<file path="config.mk">
export PLATFORM = ihp-sg13g2
export DESIGN_NAME = temp_sensor_spi_reader
export DESIGN_NICKNAME = d
export VERILOG_FILES = /design/src/rtl/temp_sensor_spi_reader_pkg.sv /design/src/rtl/temp_sensor_spi_reader_sck_gen.sv /design/src/rtl/temp_sensor_spi_reader.sv
export SDC_FILE = /design/constraint.sdc
export NUM_CORES = 1
export LEC_CHECK = 0
export ABC_AREA = 1
export BUFFER_PORTS_ARGS = -buffer_cell sg13g2_buf_4
export CAP_MARGIN = 20
export CORE_MARGIN = 20
export CORE_UTILIZATION = 55
export DETAILED_ROUTE_END_ITERATION = 10
export HOLD_SLACK_MARGIN = 0.05
export PLACE_DENSITY = 0.82
export SYNTH_ARGS = -nofsm -noshare
export SYNTH_HDL_FRONTEND = slang
export SYNTH_HIERARCHICAL = 1
export SYNTH_SLANG_ARGS = --single-unit
</file>
<file path="constraint.sdc">
create_clock -name Clk_IN -period 4.2 [get_ports Clk_IN]
set_input_delay 1.05 -clock Clk_IN [delete_from_list [all_inputs] [get_ports Clk_IN]]
set_output_delay 1.05 -clock Clk_IN [all_outputs]
set_load 0.05 [all_outputs]
</file>
<file path="src/rtl/temp_sensor_spi_reader_pkg.sv">
// Shared definitions for the MAX6630 SPI reader: FSM state encoding and SO word field positions.
package temp_sensor_spi_reader_pkg;

  localparam int TEMP_MSB = 15;
  localparam int TEMP_LSB = 3;
  localparam int ERR_BIT  = 2;

  typedef enum logic [2:0] {
    ST_IDLE     = 3'd0,
    ST_CS_SETUP = 3'd1,
    ST_SCK_LOW  = 3'd2,
    ST_SCK_HIGH = 3'd3,
    ST_CS_HIGH  = 3'd4
  } tsr_state_e;

endpackage

</file>
<file path="src/rtl/temp_sensor_spi_reader_sck_gen.sv">
// SCK half-period generator: while enabled, toggles SCK every C_SCK_HALF_CYC clocks and flags the
// cycle before each edge so the FSM can act on the same clock edge that moves SCK.
module temp_sensor_spi_reader_sck_gen #(
  parameter int C_SCK_HALF_CYC = 8
) (
  input  logic clk,
  input  logic rst_n,
  input  logic en,
  output logic rise_stb,
  output logic fall_stb,
  output logic sck
);

  localparam int CW = $clog2(C_SCK_HALF_CYC + 1);

  logic [CW-1:0] cnt;
  logic          half_done;

  assign half_done = en && (cnt == CW'(C_SCK_HALF_CYC - 1));
  assign rise_stb  = half_done && !sck;
  assign fall_stb  = half_done && sck;

  // Disabling returns SCK low with a fresh count, so every frame starts from a full low half period.
  always_ff @(posedge clk or negedge rst_n) begin
    if (!rst_n) begin
      cnt <= '0;
      sck <= 1'b0;
    end else if (!en) begin
      cnt <= '0;
      sck <= 1'b0;
    end else if (half_done) begin
      cnt <= '0;
      sck <= ~sck;
    end else begin
      cnt <= cnt + 1'b1;
    end
  end

endmodule

</file>
<file path="src/rtl/temp_sensor_spi_reader.sv">
// SPI read master for the MAX6630: frames CS/SCK, shifts in the 16-bit SO word and presents the
// 13-bit signed temperature with a one-cycle valid strobe. Define TEMP_SENSOR_ALARM_EN for the alarm.
module temp_sensor_spi_reader
  import temp_sensor_spi_reader_pkg::*;
#(
  parameter int                 C_TEMP_SENSOR_PO_WL   = 16,
  parameter int                 C_TEMP_SENSOR_DATA_WL = 13,
  parameter int                 C_SCK_HALF_CYC        = 8,
  parameter int                 C_CS_SETUP_CYC        = 8,
  parameter int                 C_CS_HIGH_CYC         = 16,
  parameter int                 C_CONV_PERIOD_CYC     = 1000000,
  parameter logic signed [12:0] C_ALARM_HI            = 13'h0320,
  parameter logic signed [12:0] C_ALARM_LO            = 13'h02D0
) (
  input  logic                             Clk_IN,
  input  logic                             Reset_n_IN,
  input  logic                             Start_IN,
  input  logic                             Temp_sensor_SO_IN,
  output logic                             Temp_sensor_CS_OUT,
  output logic                             Temp_sensor_SCK_OUT,
  output logic [C_TEMP_SENSOR_DATA_WL-1:0] Temp_Data_OUT,
  output logic                             Data_Valid_OUT,
  output logic                             Sensor_Err_OUT,
  output logic                             Busy_OUT,
  output logic                             Alarm_OUT,
  output logic [2:0]                       Fsm_State_OUT
);

  localparam bit          PER_EN     = (C_CONV_PERIOD_CYC != 0);
  localparam logic [31:0] PER_RELOAD = PER_EN ? 32'(C_CONV_PERIOD_CYC - 1) : 32'd0;

  tsr_state_e                     state, state_d;
  logic [15:0]                    phase_cnt;
  logic [5:0]                     bit_cnt;
  logic [C_TEMP_SENSOR_PO_WL-1:0] shift_reg;
  logic [31:0]                    per_cnt;
  logic                           per_tick, trigger, pending;
  logic                           sck_en, rise_stb, fall_stb, load;

  assign per_tick      = PER_EN && (per_cnt == 32'd0);
  assign trigger       = Start_IN | per_tick;
  assign sck_en        = (state == ST_SCK_LOW) || (state == ST_SCK_HIGH);
  assign load          = (state == ST_CS_HIGH) && (phase_cnt == 16'd0);
  assign Fsm_State_OUT = state;

  temp_sensor_spi_reader_sck_gen #(.C_SCK_HALF_CYC(C_SCK_HALF_CYC)) u_sck_gen (
    .clk      (Clk_IN),
    .rst_n    (Reset_n_IN),
    .en       (sck_en),
    .rise_stb (rise_stb),
    .fall_stb (fall_stb),
    .sck      (Temp_sensor_SCK_OUT)
  );

  always_comb begin
    state_d = state;
    case (state)
      ST_IDLE:     if (trigger || pending) state_d = ST_CS_SETUP;
      ST_CS_SETUP: if (phase_cnt == 16'(C_CS_SETUP_CYC - 1)) state_d = ST_SCK_LOW;
      ST_SCK_LOW:  if (rise_stb) state_d = ST_SCK_HIGH;
      ST_SCK_HIGH: if (fall_stb)
                     state_d = (bit_cnt == 6'(C_TEMP_SENSOR_PO_WL)) ? ST_CS_HIGH : ST_SCK_LOW;
      ST_CS_HIGH:  if (phase_cnt == 16'(C_CS_HIGH_CYC - 1)) state_d = ST_IDLE;
      default:     state_d = ST_IDLE;
    endcase
  end

  always_ff @(posedge Clk_IN or negedge Reset_n_IN) begin
    if (!Reset_n_IN) begin
      state              <= ST_IDLE;
      phase_cnt          <= '0;
      bit_cnt            <= '0;
      shift_reg          <= '0;
      pending            <= 1'b0;
      per_cnt            <= PER_RELOAD;
      Temp_sensor_CS_OUT <= 1'b1;
      Busy_OUT           <= 1'b0;
      Temp_Data_OUT      <= '0;
      Sensor_Err_OUT     <= 1'b0;
      Data_Valid_OUT     <= 1'b0;
    end else begin
      state     <= state_d;
      phase_cnt <= (state_d != state) ? 16'd0 : phase_cnt + 16'd1;
      per_cnt   <= (per_cnt == 32'd0) ? PER_RELOAD : per_cnt - 32'd1;

      if (state == ST_IDLE) bit_cnt <= '0;
      else if (rise_stb)    bit_cnt <= bit_cnt + 6'd1;

      // SO is sampled on the clock edge that raises SCK; the sensor updates SO after SCK falls.
      if (rise_stb) shift_reg <= {shift_reg[C_TEMP_SENSOR_PO_WL-2:0], Temp_sensor_SO_IN};

      // A launch from IDLE consumes the request; anything arriving during a frame merges into one.
      if (state == ST_IDLE) pending <= 1'b0;
      else if (trigger)     pending <= 1'b1;

      if (state == ST_IDLE && state_d == ST_CS_SETUP) begin
        Temp_sensor_CS_OUT <= 1'b0;
        Busy_OUT           <= 1'b1;
      end
      if (state == ST_SCK_HIGH && state_d == ST_CS_HIGH) Temp_sensor_CS_OUT <= 1'b1;
      if (state == ST_CS_HIGH && state_d == ST_IDLE)     Busy_OUT <= 1'b0;

      Data_Valid_OUT <= load;
      if (load) begin
        Temp_Data_OUT  <= shift_reg[TEMP_MSB:TEMP_LSB];
        Sensor_Err_OUT <= shift_reg[ERR_BIT];
      end
    end
  end

`ifdef TEMP_SENSOR_ALARM_EN
  logic signed [12:0] new_temp;
  logic               alarm;

  assign new_temp  = shift_reg[TEMP_MSB:TEMP_LSB];
  assign Alarm_OUT = alarm;

  // Hysteresis between the set and clear thresholds; error samples never move the alarm.
  always_ff @(posedge Clk_IN or negedge Reset_n_IN) begin
    if (!Reset_n_IN) begin
      alarm <= 1'b0;
    end else if (load && !shift_reg[ERR_BIT]) begin
      if (new_temp >= C_ALARM_HI)      alarm <= 1'b1;
      else if (new_temp <= C_ALARM_LO) alarm <= 1'b0;
    end
  end
`else
  assign Alarm_OUT = 1'b0;
`endif

endmodule
</file>
# --- Yosys cells after proc, flatten, opt, wreduce, memory -nomap -nowiden ---
# Cells that the tools add are included.
classes:
  n_eq_ne: 12
  n_reduce_logical: 18
  add_sub_neg: 4
  n_mux: 21
  bitwise: 2
op_table:
  columns: ["op", "n"]
  rows:
  - ["32-bit zero test", 1]
  - ["32-bit two-way mux", 1]
  - ["32-bit by 1-bit subtractor with 32-bit output, second input constant", 1]
  - ["3-bit two-way mux", 6]
  - ["16-bit by 1-bit adder with 16-bit output, second input constant", 1]
  - ["16-bit by 3-bit == test with 1-bit output, second input constant", 1]
  - ["16-bit by 4-bit == test with 1-bit output, second input constant", 1]
  - ["16-bit zero test", 1]
  - ["16-bit two-way mux", 1]
  - ["3-bit one-hot mux with 5 select lines", 1]
  - ["6-bit two-way mux", 2]
  - ["1-bit two-way mux", 8]
  - ["4-bit two-way mux", 2]
  - ["2-bit nonzero test", 4]
  - ["1-bit logical AND", 7]
  - ["6-bit by 1-bit adder with 6-bit output, second input constant", 1]
  - ["3-bit by 1-bit == test with 1-bit output, second input constant", 2]
  - ["3-bit by 2-bit == test with 1-bit output, second input constant", 2]
  - ["3-bit == test, second input constant", 2]
  - ["6-bit by 5-bit == test with 1-bit output, second input constant", 1]
  - ["3-bit zero test", 2]
  - ["4-bit by 1-bit adder with 4-bit output, second input constant", 1]
  - ["4-bit by 3-bit == test with 1-bit output, second input constant", 1]
  - ["3-bit != test", 1]
  - ["other kinds (5)", 6]
totals:
  output_inout_bits: 22
  reg_bits: 96
  wordCells: 70

# --- Logic depth before layout (Yosys ltp) ---
# Gate-level depths: netlist (run 1).
depth:
  word_depth: 10
  depth_mapped: 18
  depth_no_buf: 18

# --- By module ---
# The synthesis (run 1) kept the hierarchy.
modules_own_cells:
  columns: ["mod", "cells_each", "area_per_inst_um2", "n_inst", "seq_area_each_um2"]
  rows:
  - ["temp_sensor_spi_reader", 411, 7241.3, 1, 4458.0]
  - ["temp_sensor_spi_reader_sck_gen", 23, 391.9, 1, 244.9]

# --- Least setup slack after synthesis (run 1) ---
# Ideal clock, no wire load.
synth_path:
  path_kind: "register -> register"
  startpoint: "register per_cnt[0]"
  endpoint: "register phase_cnt[10]"
  arrival_ns: 1.827
  stages_incl_launch_ff: 14
  setup_time_ns: 0.125
  path_slack_ns: 2.248
  path_cell_list: "dfrbpq_1 -> nand2_2 -> nor3_2 -> nand4_1 -> nor3_2 -> nand4_1 -> nor3_2 -> nand4_1 -> nand2_1 -> nand2_2 -> nand3_1 -> nor2b_2 -> buf_8 -> nor3_2"
synth_between:
  elab_chain_cells: 7
synth_rtl:
  columns: ["element", "line_no", "source"]
  rows:
  - ["start, declared", "temp_sensor_spi_reader.sv:36", "logic [31:0] per_cnt;"]
  - ["start signal, assigned", "temp_sensor_spi_reader.sv:84", "per_cnt <= (per_cnt == 32'd0) ? PER_RELOAD : per_cnt - 32'd1;"]
  - ["32-bit zero test", "temp_sensor_spi_reader.sv:40", "assign per_tick = PER_EN && (per_cnt == 32'd0);"]
  - ["1-bit bitwise OR", "temp_sensor_spi_reader.sv:41", "assign trigger = Start_IN | per_tick;"]
  - ["1-bit logical OR", "temp_sensor_spi_reader.sv:58", "ST_IDLE: if (trigger || pending) state_d = ST_CS_SETUP;"]
  - ["3-bit two-way mux", "temp_sensor_spi_reader.sv:58", null]
  - ["3-bit one-hot mux with 5 select lines", "temp_sensor_spi_reader.sv:57", "case (state)"]
  - ["via state_d[0]", "temp_sensor_spi_reader.sv:32", "tsr_state_e state, state_d;"]
  - ["3-bit != test", "temp_sensor_spi_reader.sv:83", "phase_cnt <= (state_d != state) ? 16'd0 : phase_cnt + 16'd1;"]
  - ["16-bit two-way mux", "temp_sensor_spi_reader.sv:83", null]
  - ["end signal, assigned", "temp_sensor_spi_reader.sv:83", null]
  - ["end, declared", "temp_sensor_spi_reader.sv:33", "logic [15:0] phase_cnt;"]
# The timed path passes the listed nets, and every way through them passes these cells.
# A chain may end at the register's enable or synchronous reset.

# --- Worst setup path in the final report (run 1) ---
layout_path:
  startpoint: "register per_cnt[0]"
  endpoint: "register phase_cnt[15]"
# Same word-level chain as after synthesis.

==> results of run 1 <==
layout make-up:
cell class | count | area [um2] | area share
flip-flops and latches | 96 | 4700 | 0.555
tie cells | 1 | 7.26 | 0.000856
inverters | 64 | 348 | 0.0411
clock buffers | 17 | 392 | 0.0462
repair buffers | 54 | 566 | 0.0668
multi-input cells | 262 | 2460 | 0.290
worst min-delay path: stages, from the launching register on:
cell      delay (ns)
dfrbpq_1        0.17
inv_1           0.04
nor2_1          0.04
metrics by stage:
stage / utilization / setup WS [ns] / hold WS [ns]
floorplan: - / 2.25 / 0.254
global placement: 0.606 / 1.78 / 0.266
detailed placement: 0.606 / 1.70 / 0.273
CTS: 0.636 / 1.69 / 0.283
global route: 0.636 / 1.42 / 0.302
finish: 0.636 / 1.70 / 0.285
synthesized netlist by cell type (4+ instances only):
master	number	area [um2]
a21oi_1	44	399
buf_1	9	65.3
dfrbpq_1	96	4700
inv_1	64	348
nand2_1	59	428
nand2b_1	5	45.4
nand3_1	5	45.4
nand4_1	5	54.4
nor2_1	44	319
nor2b_1	6	54.4
nor3_1	18	163
nor3_2	14	229
nor4_1	8	87.1
o21ai_1	20	181
xnor2_1	18	261
xor2_1	4	58.1
power by group:
| group | total [mW] | switching, mW | internal [mW] |
|---|---|---|---|
| combinational | 0.0174 | 0.0136 | 0.00374 |
| clock | 0.496 | 0.208 | 0.287 |
| sequential | 1.22 | 0.000359 | 1.22 |
routing by layer:
| metal | wire [um] | vias up | track usage |
|---|---|---|---|
| Metal5 | 0 | - | 0 |
| Metal4 | 261 | 0 | 0 |
| Metal3 | 4250 | 48 | 0.0927 |
| Metal2 | 5760 | 1281 | 0.157 |
| Metal1 | - | 1595 | - |
worst max path at each step:
| stage | startpoint | end | slack (ns) |
|---|---|---|---|
| CTS | per_cnt[0] | phase_cnt[15] | 1.69 |
| global route | per_cnt[0] | phase_cnt[15] | 1.42 |
| finish | per_cnt[0] | phase_cnt[15] | 1.70 |
| detailed placement | per_cnt[0] | phase_cnt[15] | 1.70 |
| global placement | per_cnt[0] | phase_cnt[15] | 1.78 |
| floorplan | per_cnt[0] | phase_cnt[10] | 2.25 |
kinds of logic (layout without fill, tap and decap cells):
kind of cell | Yosys count | count (layout)
buffers and inverters | 75 | 135
flip-flops | 96 | 96
AND/OR/NAND/NOR | 176 | 176
XOR/XNOR | 22 | 22
AO/OA/AOI/OAI | 64 | 64
other | 1 | 1
layout by cell type (no fill, tap or decap), types with 8 or more instances in the layout:
| master | synthesis | routed |
|---|---|---|
| inv_1 | 64 | 64 |
| buf_1 | 9 | 30 |
| xnor2_1 | 18 | 18 |
| buf_4 | 0 | 25 |
| a21oi_1 | 44 | 44 |
| nand2_1 | 59 | 59 |
| buf_8 | 2 | 16 |
| nor3_2 | 14 | 14 |
| o21ai_1 | 20 | 20 |
| dfrbpq_1 | 96 | 96 |
| nor3_1 | 18 | 18 |
| nor2_1 | 44 | 44 |
| nor4_1 | 8 | 8 |
==> flow_metrics.tcl, run 1 <==
set metrics [dict create \
    ys_seq_area_frac 0.616 \
    antenna_left 0 \
    grt_overflow 0 \
    cts_buffers 17 \
    track_usage 0.0607 \
    worstHoldPathCells 2 \
    final_cells 494 \
    synth_nets 438 \
    tns_ns 0 \
    grt_pass1_wl_mm 17.4 \
    vias 2924 \
    gp_congestion 0.480 \
    cp.required_ns 4.40 \
    hp-class "flop to flop" \
    worst-path-buf-inv 2 \
    antenna_found_initial 0 \
    grt_pass1_vias 2973 \
    nFillCells 636 \
    rows 30 \
    critical_path.cell_chain "nand2_2 -> nor3_2 -> nand4_1 -> nor3_2 -> nand4_1 -> nor3_2 -> nand4_1 -> nand2_1 -> nand2_2 -> nand3_1 -> nor2b_2 -> buf_1 -> buf_1 -> nor3_1" \
    slew_headroom 0.785 \
    routed_via_density 5.92 \
    ctsResizeCount 0 \
    synth_xor_xnor_area_share 0.0418 \
    num_io_pins 26 \
    drt-initial-drc-count 110 \
    pwr_density_cell_mw_per_mm2 204 \
    clkSinkCount 96 \
    synth_comb_area_leader "simple AND/OR/NAND/NOR gates" \
    clock_latency_ns 0.33 \
    nWellTaps 0 \
    routed_wirelength_mm 10.3 \
    fin_crit_sh 0.596 \
    die_w_um 158 \
    postSynthCellCount 434 \
    grt_max_degree 17 \
    largest_register_ffs 32 \
    min_from "u_sck_gen/cnt[3]" \
    place_hpwl_mm 7.90 \
    startpoint_type "flop" \
    violations "max-fanout violations" \
    clock-root-buffer "buf_4" \
    slew_viol_final 0 \
    hold_violations 0 \
    clkSlewWorstSetupHoldPaths_ns 0.04 \
    rsz0062_at_grt "false" \
    nNetsFinal 500 \
    place_inst 477 \
    cp.arrival_ns 2.70 \
    total_power_mw 1.73 \
    antenna_cells 0 \
    power_leakage_nw 353 \
    criticalPathCategory "flop to flop" \
    synth_simple_gate_area_frac 0.205 \
    clock_path_buffers 2 \
    crit_family "simple AND/OR/NAND/NOR gates" \
    ys_warn_count 4 \
    critical_path.max_stage_delay_ns 0.26 \
    initial_core_util 0.572 \
    cts-htree-levels 4 \
    fin_skew_ns 0.00253 \
    drive_gt1_frac 0.119 \
    dr.pass1.iters 4 \
    r2r_cells 14 \
    drv_fanout 1 \
    wire_per_inst_um 20.8 \
    worstReg2RegEnd "phase_cnt[15]" \
    end_kind "flop" \
    synth_compound_area_frac 0.0761 \
    drc 0 \
    finalSetupViolations 0 \
    period_needed_ns 2.50 \
    place_area_mm2 0.00809 \
    design_area_mm2 0.00848 \
    synth_area_mm2 0.00763 \
    chipHeight_um 158 \
    clock.fmax_mhz 400 \
    syn_avg_cell_area_um2 17.6 \
    synthFlopType "dfrbpq_1" \
    peakVddDrop_v 0.00388 \
    crit_fanout 8 \
    path_depth 14 \
    postCtsHoldBufs 0 \
    tightestPinTransition_ns 0.539 \
    muxShareOfSynthArea 0 \
    min_to "u_sck_gen/cnt[3]" \
    cts_setup_buffers 0 \
    cap_violations 0 \
    cts_tree "built" \
    coreArea_mm2 0.0133 \
    status "complete, but fails checks" \
    rrSetupSlack_ns 1.70 \
    io_buffers 24 \
    reg2reg_from "per_cnt[0]" \
    synthToLayoutAreaGrowth_pct 11.1 \
    synth_cell_types 24 \
    slowest_stage "nand4_1" \
    die-area_mm2 0.0249 \
    ys_seq_elements 96 \
]
No activity file was read; power rests on OpenSTA's default activity.
==> inputs of run 2 (changes only) <==
Settings changed: CORE_UTILIZATION 55 to 53, PLACE_DENSITY 0.82 to 0.83.
Clock period 4.2 ns to 2.14 ns, I/O delays scaled along.
==> run 2 against run 1 <==
The run still ends with max-fanout violations unresolved. Sequential power rose by 96%. Register-to-register slack got worse by 1.5 ns. Clock skew rose by 0.011 ns. Non-clock buffer count rose by 15. Cell area rose by 1.7%. First-iteration DRC count fell by 6.4%. Flip-flop and latch count did not move. Largest cell class unchanged. Largest power group unchanged.
==> flow_metrics.tcl, run 2 (synthesis gave the netlist of run 1 again) <==
set metrics [dict create \
    drt-initial-drc-count 103 \
    wire_per_inst_um 21.6 \
    worst-path-buf-inv 1 \
    critical_path.max_stage_delay_ns 0.21 \
    clkSlewWorstSetupHoldPaths_ns 0.03 \
    gp_congestion 0.481 \
    cts_buffers 17 \
    final_cell_mix "dfrbpq_1 (96), inv_1 (64), nand2_1 (57)" \
    cts_tree "built" \
    peakVddDrop_v 0.00596 \
    routed_via_density 5.97 \
    crit_fanout 6 \
    place_area_mm2 0.00815 \
    initial_core_util 0.545 \
    num_io_pins 26 \
    status "complete, but fails checks" \
    clock_latency_ns 0.34 \
    place_hpwl_mm 8.10 \
    coreArea_mm2 0.0140 \
    antenna_cells 0 \
    fin_crit_sh 0.926 \
    hp-class "flop to flop" \
    dr.pass1.iters 4 \
    slew_headroom 0.897 \
    nWellTaps 0 \
    crit_family "simple AND/OR/NAND/NOR gates" \
    clock_path_buffers 2 \
    violations "max-fanout violations" \
    chipHeight_um 160 \
    clock-root-buffer "buf_4" \
    grt_max_degree 17 \
    period_needed_ns 1.98 \
    clock.fmax_mhz 504 \
    drive_gt1_frac 0.138 \
    cp.arrival_ns 2.18 \
    rsz0062_at_grt "false" \
    synthToLayoutAreaGrowth_pct 12.9 \
    cts-htree-levels 4 \
    drc 0 \
    startpoint_type "flop" \
    design_area_mm2 0.00862 \
    antenna_found_initial 0 \
    slew_viol_final 0 \
    cp.required_ns 2.34 \
    critical_path.cell_chain "nand2_2 -> nor3_2 -> nand4_1 -> nor3_2 -> nand4_1 -> nor3_2 -> nand4_1 -> nand2_1 -> nand2_2 -> nand3_1 -> nor2b_2 -> buf_1 -> nor3_1" \
    fin_skew_ns 0.0139 \
    io_buffers 24 \
    nNetsFinal 515 \
    drv_fanout 1 \
    hold_violations 0 \
    tightestPinTransition_ns 0.259 \
    largest_register_ffs 32 \
    track_usage 0.0607 \
    end_kind "flop" \
    grt_pass1_vias 3070 \
    tns_ns 0 \
    routed_wirelength_mm 11.0 \
    antenna_left 0 \
    rows 31 \
    power_leakage_nw 391 \
    vias 3038 \
    die_w_um 160 \
    cap_violations 0 \
    grt_pass1_wl_mm 18.1 \
    die-area_mm2 0.0256 \
    criticalPathCategory "flop to flop" \
    mostFrequentLayoutCell "dfrbpq_1" \
    clkSinkCount 96 \
    grt_overflow 0 \
    slowest_stage "dfrbpq_1" \
    finalSetupViolations 0 \
    pwr_density_cell_mw_per_mm2 394 \
]
==> run 2: cell count changes in the layout (fill, tap and decap cells not counted) <==
cell,delta
buf_1,+11
buf_2,+4
nand2_1,-2
nand2_2,+2
nor2_1,-5
nor2_2,+5
==> run 2: final timing paths <==
check                             from  cells after the start  slack [ns]            end
max reg2reg                 per_cnt[0]                     13        0.16   phase_cnt[4]
max in group asynchronous   Reset_n_IN                      3        1.22  shift_reg[13]
min in group asynchronous   Reset_n_IN                      1        0.40   phase_cnt[8]
min reg2reg                per_cnt[31]                      1        0.28    per_cnt[31]
max                         per_cnt[0]                     13        0.16   phase_cnt[4]
min                        per_cnt[31]                      1        0.28    per_cnt[31]
==> run 2: power breakdown <==
group | internal [mW] | total (mW) | switching [mW]
clock network | 0.564 | 0.969 | 0.405
logic | 0.00791 | 0.0359 | 0.0279
registers | 2.39 | 2.39 | 0.000733
total | 2.96 | 3.39 | 0.433
==> run 2: final cells by class <==
| cell class | count | area [um2] |
|---|---|---|
| Inverter | 64 | 348 |
| Sequential cell | 96 | 4700 |
| Tie cell | 1 | 7.26 |
| Clock buffer | 17 | 392 |
| Fill cell | 673 | 5390 |
| Timing Repair Buffer | 69 | 682 |
| Multi-Input combinational cell | 262 | 2490 |
==> run 2: layer usage <==
metal / vias to the layer above / GRT usage / wire length (um)
Metal2: 1351 / 0.166 / 6530
Metal5: - / 0 / 0
Metal3: 65 / 0.0862 / 4230
Metal1: 1622 / - / -
Metal4: 0 / 0 / 248
==> run 2: stage by stage <==
stage | power [mW] | std cells | util | hold slack, ns | worst slack [ns]
global route | 3.48 | 509 | 0.615 | 0.273 | 0.00477
detailed placement | 2.45 | 485 | 0.582 | 0.274 | 0.00308
finish | 3.39 | 509 | 0.615 | 0.280 | 0.158
CTS | 3.41 | 502 | 0.610 | 0.284 | 0.00472
global placement | 2.45 | 485 | 0.582 | 0.268 | 0.108
floorplan | 2.42 | 434 | - | 0.254 | 0.188
==> run 2: what timing repair did <==
item	CTS	global route
setup buffers	0	7
hold buffers	0	0
gates resized for setup	0	9
setup endpoints to repair	0	20
==> inputs of run 3 (changes only) <==
Settings changed: CELL_PAD_IN_SITES_DETAIL_PLACEMENT set to 1, CELL_PAD_IN_SITES_GLOBAL_PLACEMENT set to 2, CORE_UTILIZATION 53 to 37.
==> run 3 against run 2 <==
The run still ends with max-fanout violations unresolved. Global-route usage decreased by 1.1 points. Clock power increased by 69%. Maximum frequency increased by 2.1%. Combinational power decreased by 2%. Hold slack got worse by 0.0019 ns.
==> flow_metrics.tcl, run 3 (synthesis gave the netlist of run 1 again) <==
set metrics [dict create \
    mostFrequentLayoutCell "dfrbpq_1" \
    pre_cts_slack_ns 0.0625 \
    routed_wirelength_mm 11.8 \
    grt_max_degree 17 \
    slowest_stage "dfrbpq_1" \
    die-area_mm2 0.0337 \
    setup_ws_ns 0.198 \
    cp.arrival_ns 2.10 \
    clkSinkCount 96 \
    cp.required_ns 2.30 \
    final_cell_mix "dfrbpq_1 (96), inv_1 (64), nand2_1 (57)" \
    period_needed_ns 1.94 \
    pwr_density_cell_mw_per_mm2 453 \
    place_hpwl_mm 8.55 \
    cts_tree "built" \
    largest_register_ffs 32 \
    die_w_um 184 \
    clock.fmax_mhz 515 \
    grt_pass1_wl_mm 19.8 \
    dr.pass1.iters 4 \
    num_io_pins 26 \
    hp-class "flop to flop" \
    nWellTaps 0 \
    clkSlewWorstSetupHoldPaths_ns 0.03 \
    hold_violations 0 \
    clock_path_buffers 2 \
    clock-root-buffer "buf_8" \
    wire_per_inst_um 23.2 \
    top_layer "Metal4" \
    grt_overflow 0 \
    nNetsFinal 515 \
    gp_congestion 0.481 \
    clock_latency_ns 0.29 \
    wl_metal2_mm 6.65 \
    synthToLayoutAreaGrowth_pct 17.7 \
    crit_top_cell "nor3_2" \
    place_area_mm2 0.00816 \
    antenna_left 0 \
    slew_headroom 0.890 \
    antenna_cells 0 \
    drc 0 \
    drt-initial-drc-count 98 \
    finalSetupViolations 0 \
    coreArea_mm2 0.0200 \
    wl_metal3_mm 5.09 \
    violations "max-fanout violations" \
    startpoint_type "flop" \
    routed_via_density 5.87 \
    wl_metal4_um 80 \
    slew_viol_final 0 \
    antenna_found_initial 0 \
    io_buffers 24 \
    rows 37 \
    postCtsHoldBufs 0 \
    status "complete, but fails checks" \
    cts-htree-levels 4 \
    track_usage 0.0500 \
    critical_path.cell_chain "nand2_2 -> nor3_2 -> nand4_1 -> nor3_2 -> nand4_1 -> buf_2 -> nor3_2 -> nand4_1 -> nand2_1 -> nand2_2 -> nand3_1 -> nor2b_2 -> buf_2 -> nor3_2" \
    critical_path.max_stage_delay_ns 0.21 \
    cts_buffers 17 \
    initial_core_util 0.382 \
    design_area_mm2 0.00898 \
    cap_violations 0 \
    end_kind "flop" \
    peakVddDrop_v 0.00462 \
    grt_pass1_vias 3233 \
    drive_gt1_frac 0.139 \
    power_leakage_nw 693 \
    chipHeight_um 184 \
    fin_skew_ns 0.00250 \
    fin_crit_sh 0.907 \
    tightestPinTransition_ns 0.277 \
    drv_fanout 1 \
    crit_fanout 7 \
    vias 2988 \
    whs_ns 0.278 \
    tns_ns 0 \
    criticalPathCategory "flop to flop" \
]
## run 3: cell count changes in the layout (fill, tap and decap cells not counted)
| cell | delta |
|---|---|
| nor2_2 | -1 |
| nor2_1 | +1 |
| buf_16 | +16 |
| buf_8 | -15 |
| buf_2 | +1 |
| buf_1 | -2 |
## run 3: final cells by class
| cell class | instances | area (um2) |
|---|---|---|
| fill | 1344 | 11000 |
| sequential | 96 | 4700 |
| clock buffer | 17 | 749 |
| inverter | 64 | 348 |
| tie | 1 | 7.26 |
| multi-input combinational | 262 | 2480 |
| timing repair buffer | 69 | 691 |
## run 3: worst max-delay path: cells and delay by family, from the launching register on
family	cells	cell delay [ns]
simple gates	12	1.35
flops	1	0.21
buf+inv	2	0.24
## run 3: worst paths after layout
kind                       slack [ns]       start  cells past startpoint            end
hold reg to reg                  0.28  per_cnt[2]                      1     per_cnt[2]
hold / removal                   0.28  per_cnt[2]                      1     per_cnt[2]
min in group asynchronous        0.45  Reset_n_IN                      1     bit_cnt[3]
setup / recovery                 0.20  per_cnt[1]                     14  phase_cnt[14]
max in group asynchronous        1.06  Reset_n_IN                      4   shift_reg[4]
setup reg to reg                 0.20  per_cnt[1]                     14  phase_cnt[14]
## run 3: where the power goes
part           switching, mW  internal, mW
Clock                  0.522          1.12
Sequential          0.000704          2.39
Combinational         0.0273       0.00791
Total                  0.550          3.52
## run 3: metal layers
layer	vias up	GRT usage
Metal5	-	0
Metal4	0	0
Metal3	15	0.0778
Metal2	1351	0.128
Metal1	1622	-
## run 3: what timing repair did
item                       CTS  global route
resized for setup            0             9
setup endpoints to repair    0            16
setup buffers                0             5
## run 3: metrics by stage
| step | total power, mW | utilization | std cells |
|---|---|---|---|
| final | 4.07 | 0.449 | 509 |
| after detailed placement | 2.45 | 0.408 | 487 |
| after global placement | 2.45 | 0.408 | 487 |
| after global routing | 4.16 | 0.449 | 509 |
| after CTS | 4.10 | 0.446 | 504 |
| after floorplan | 2.42 | - | 434 |
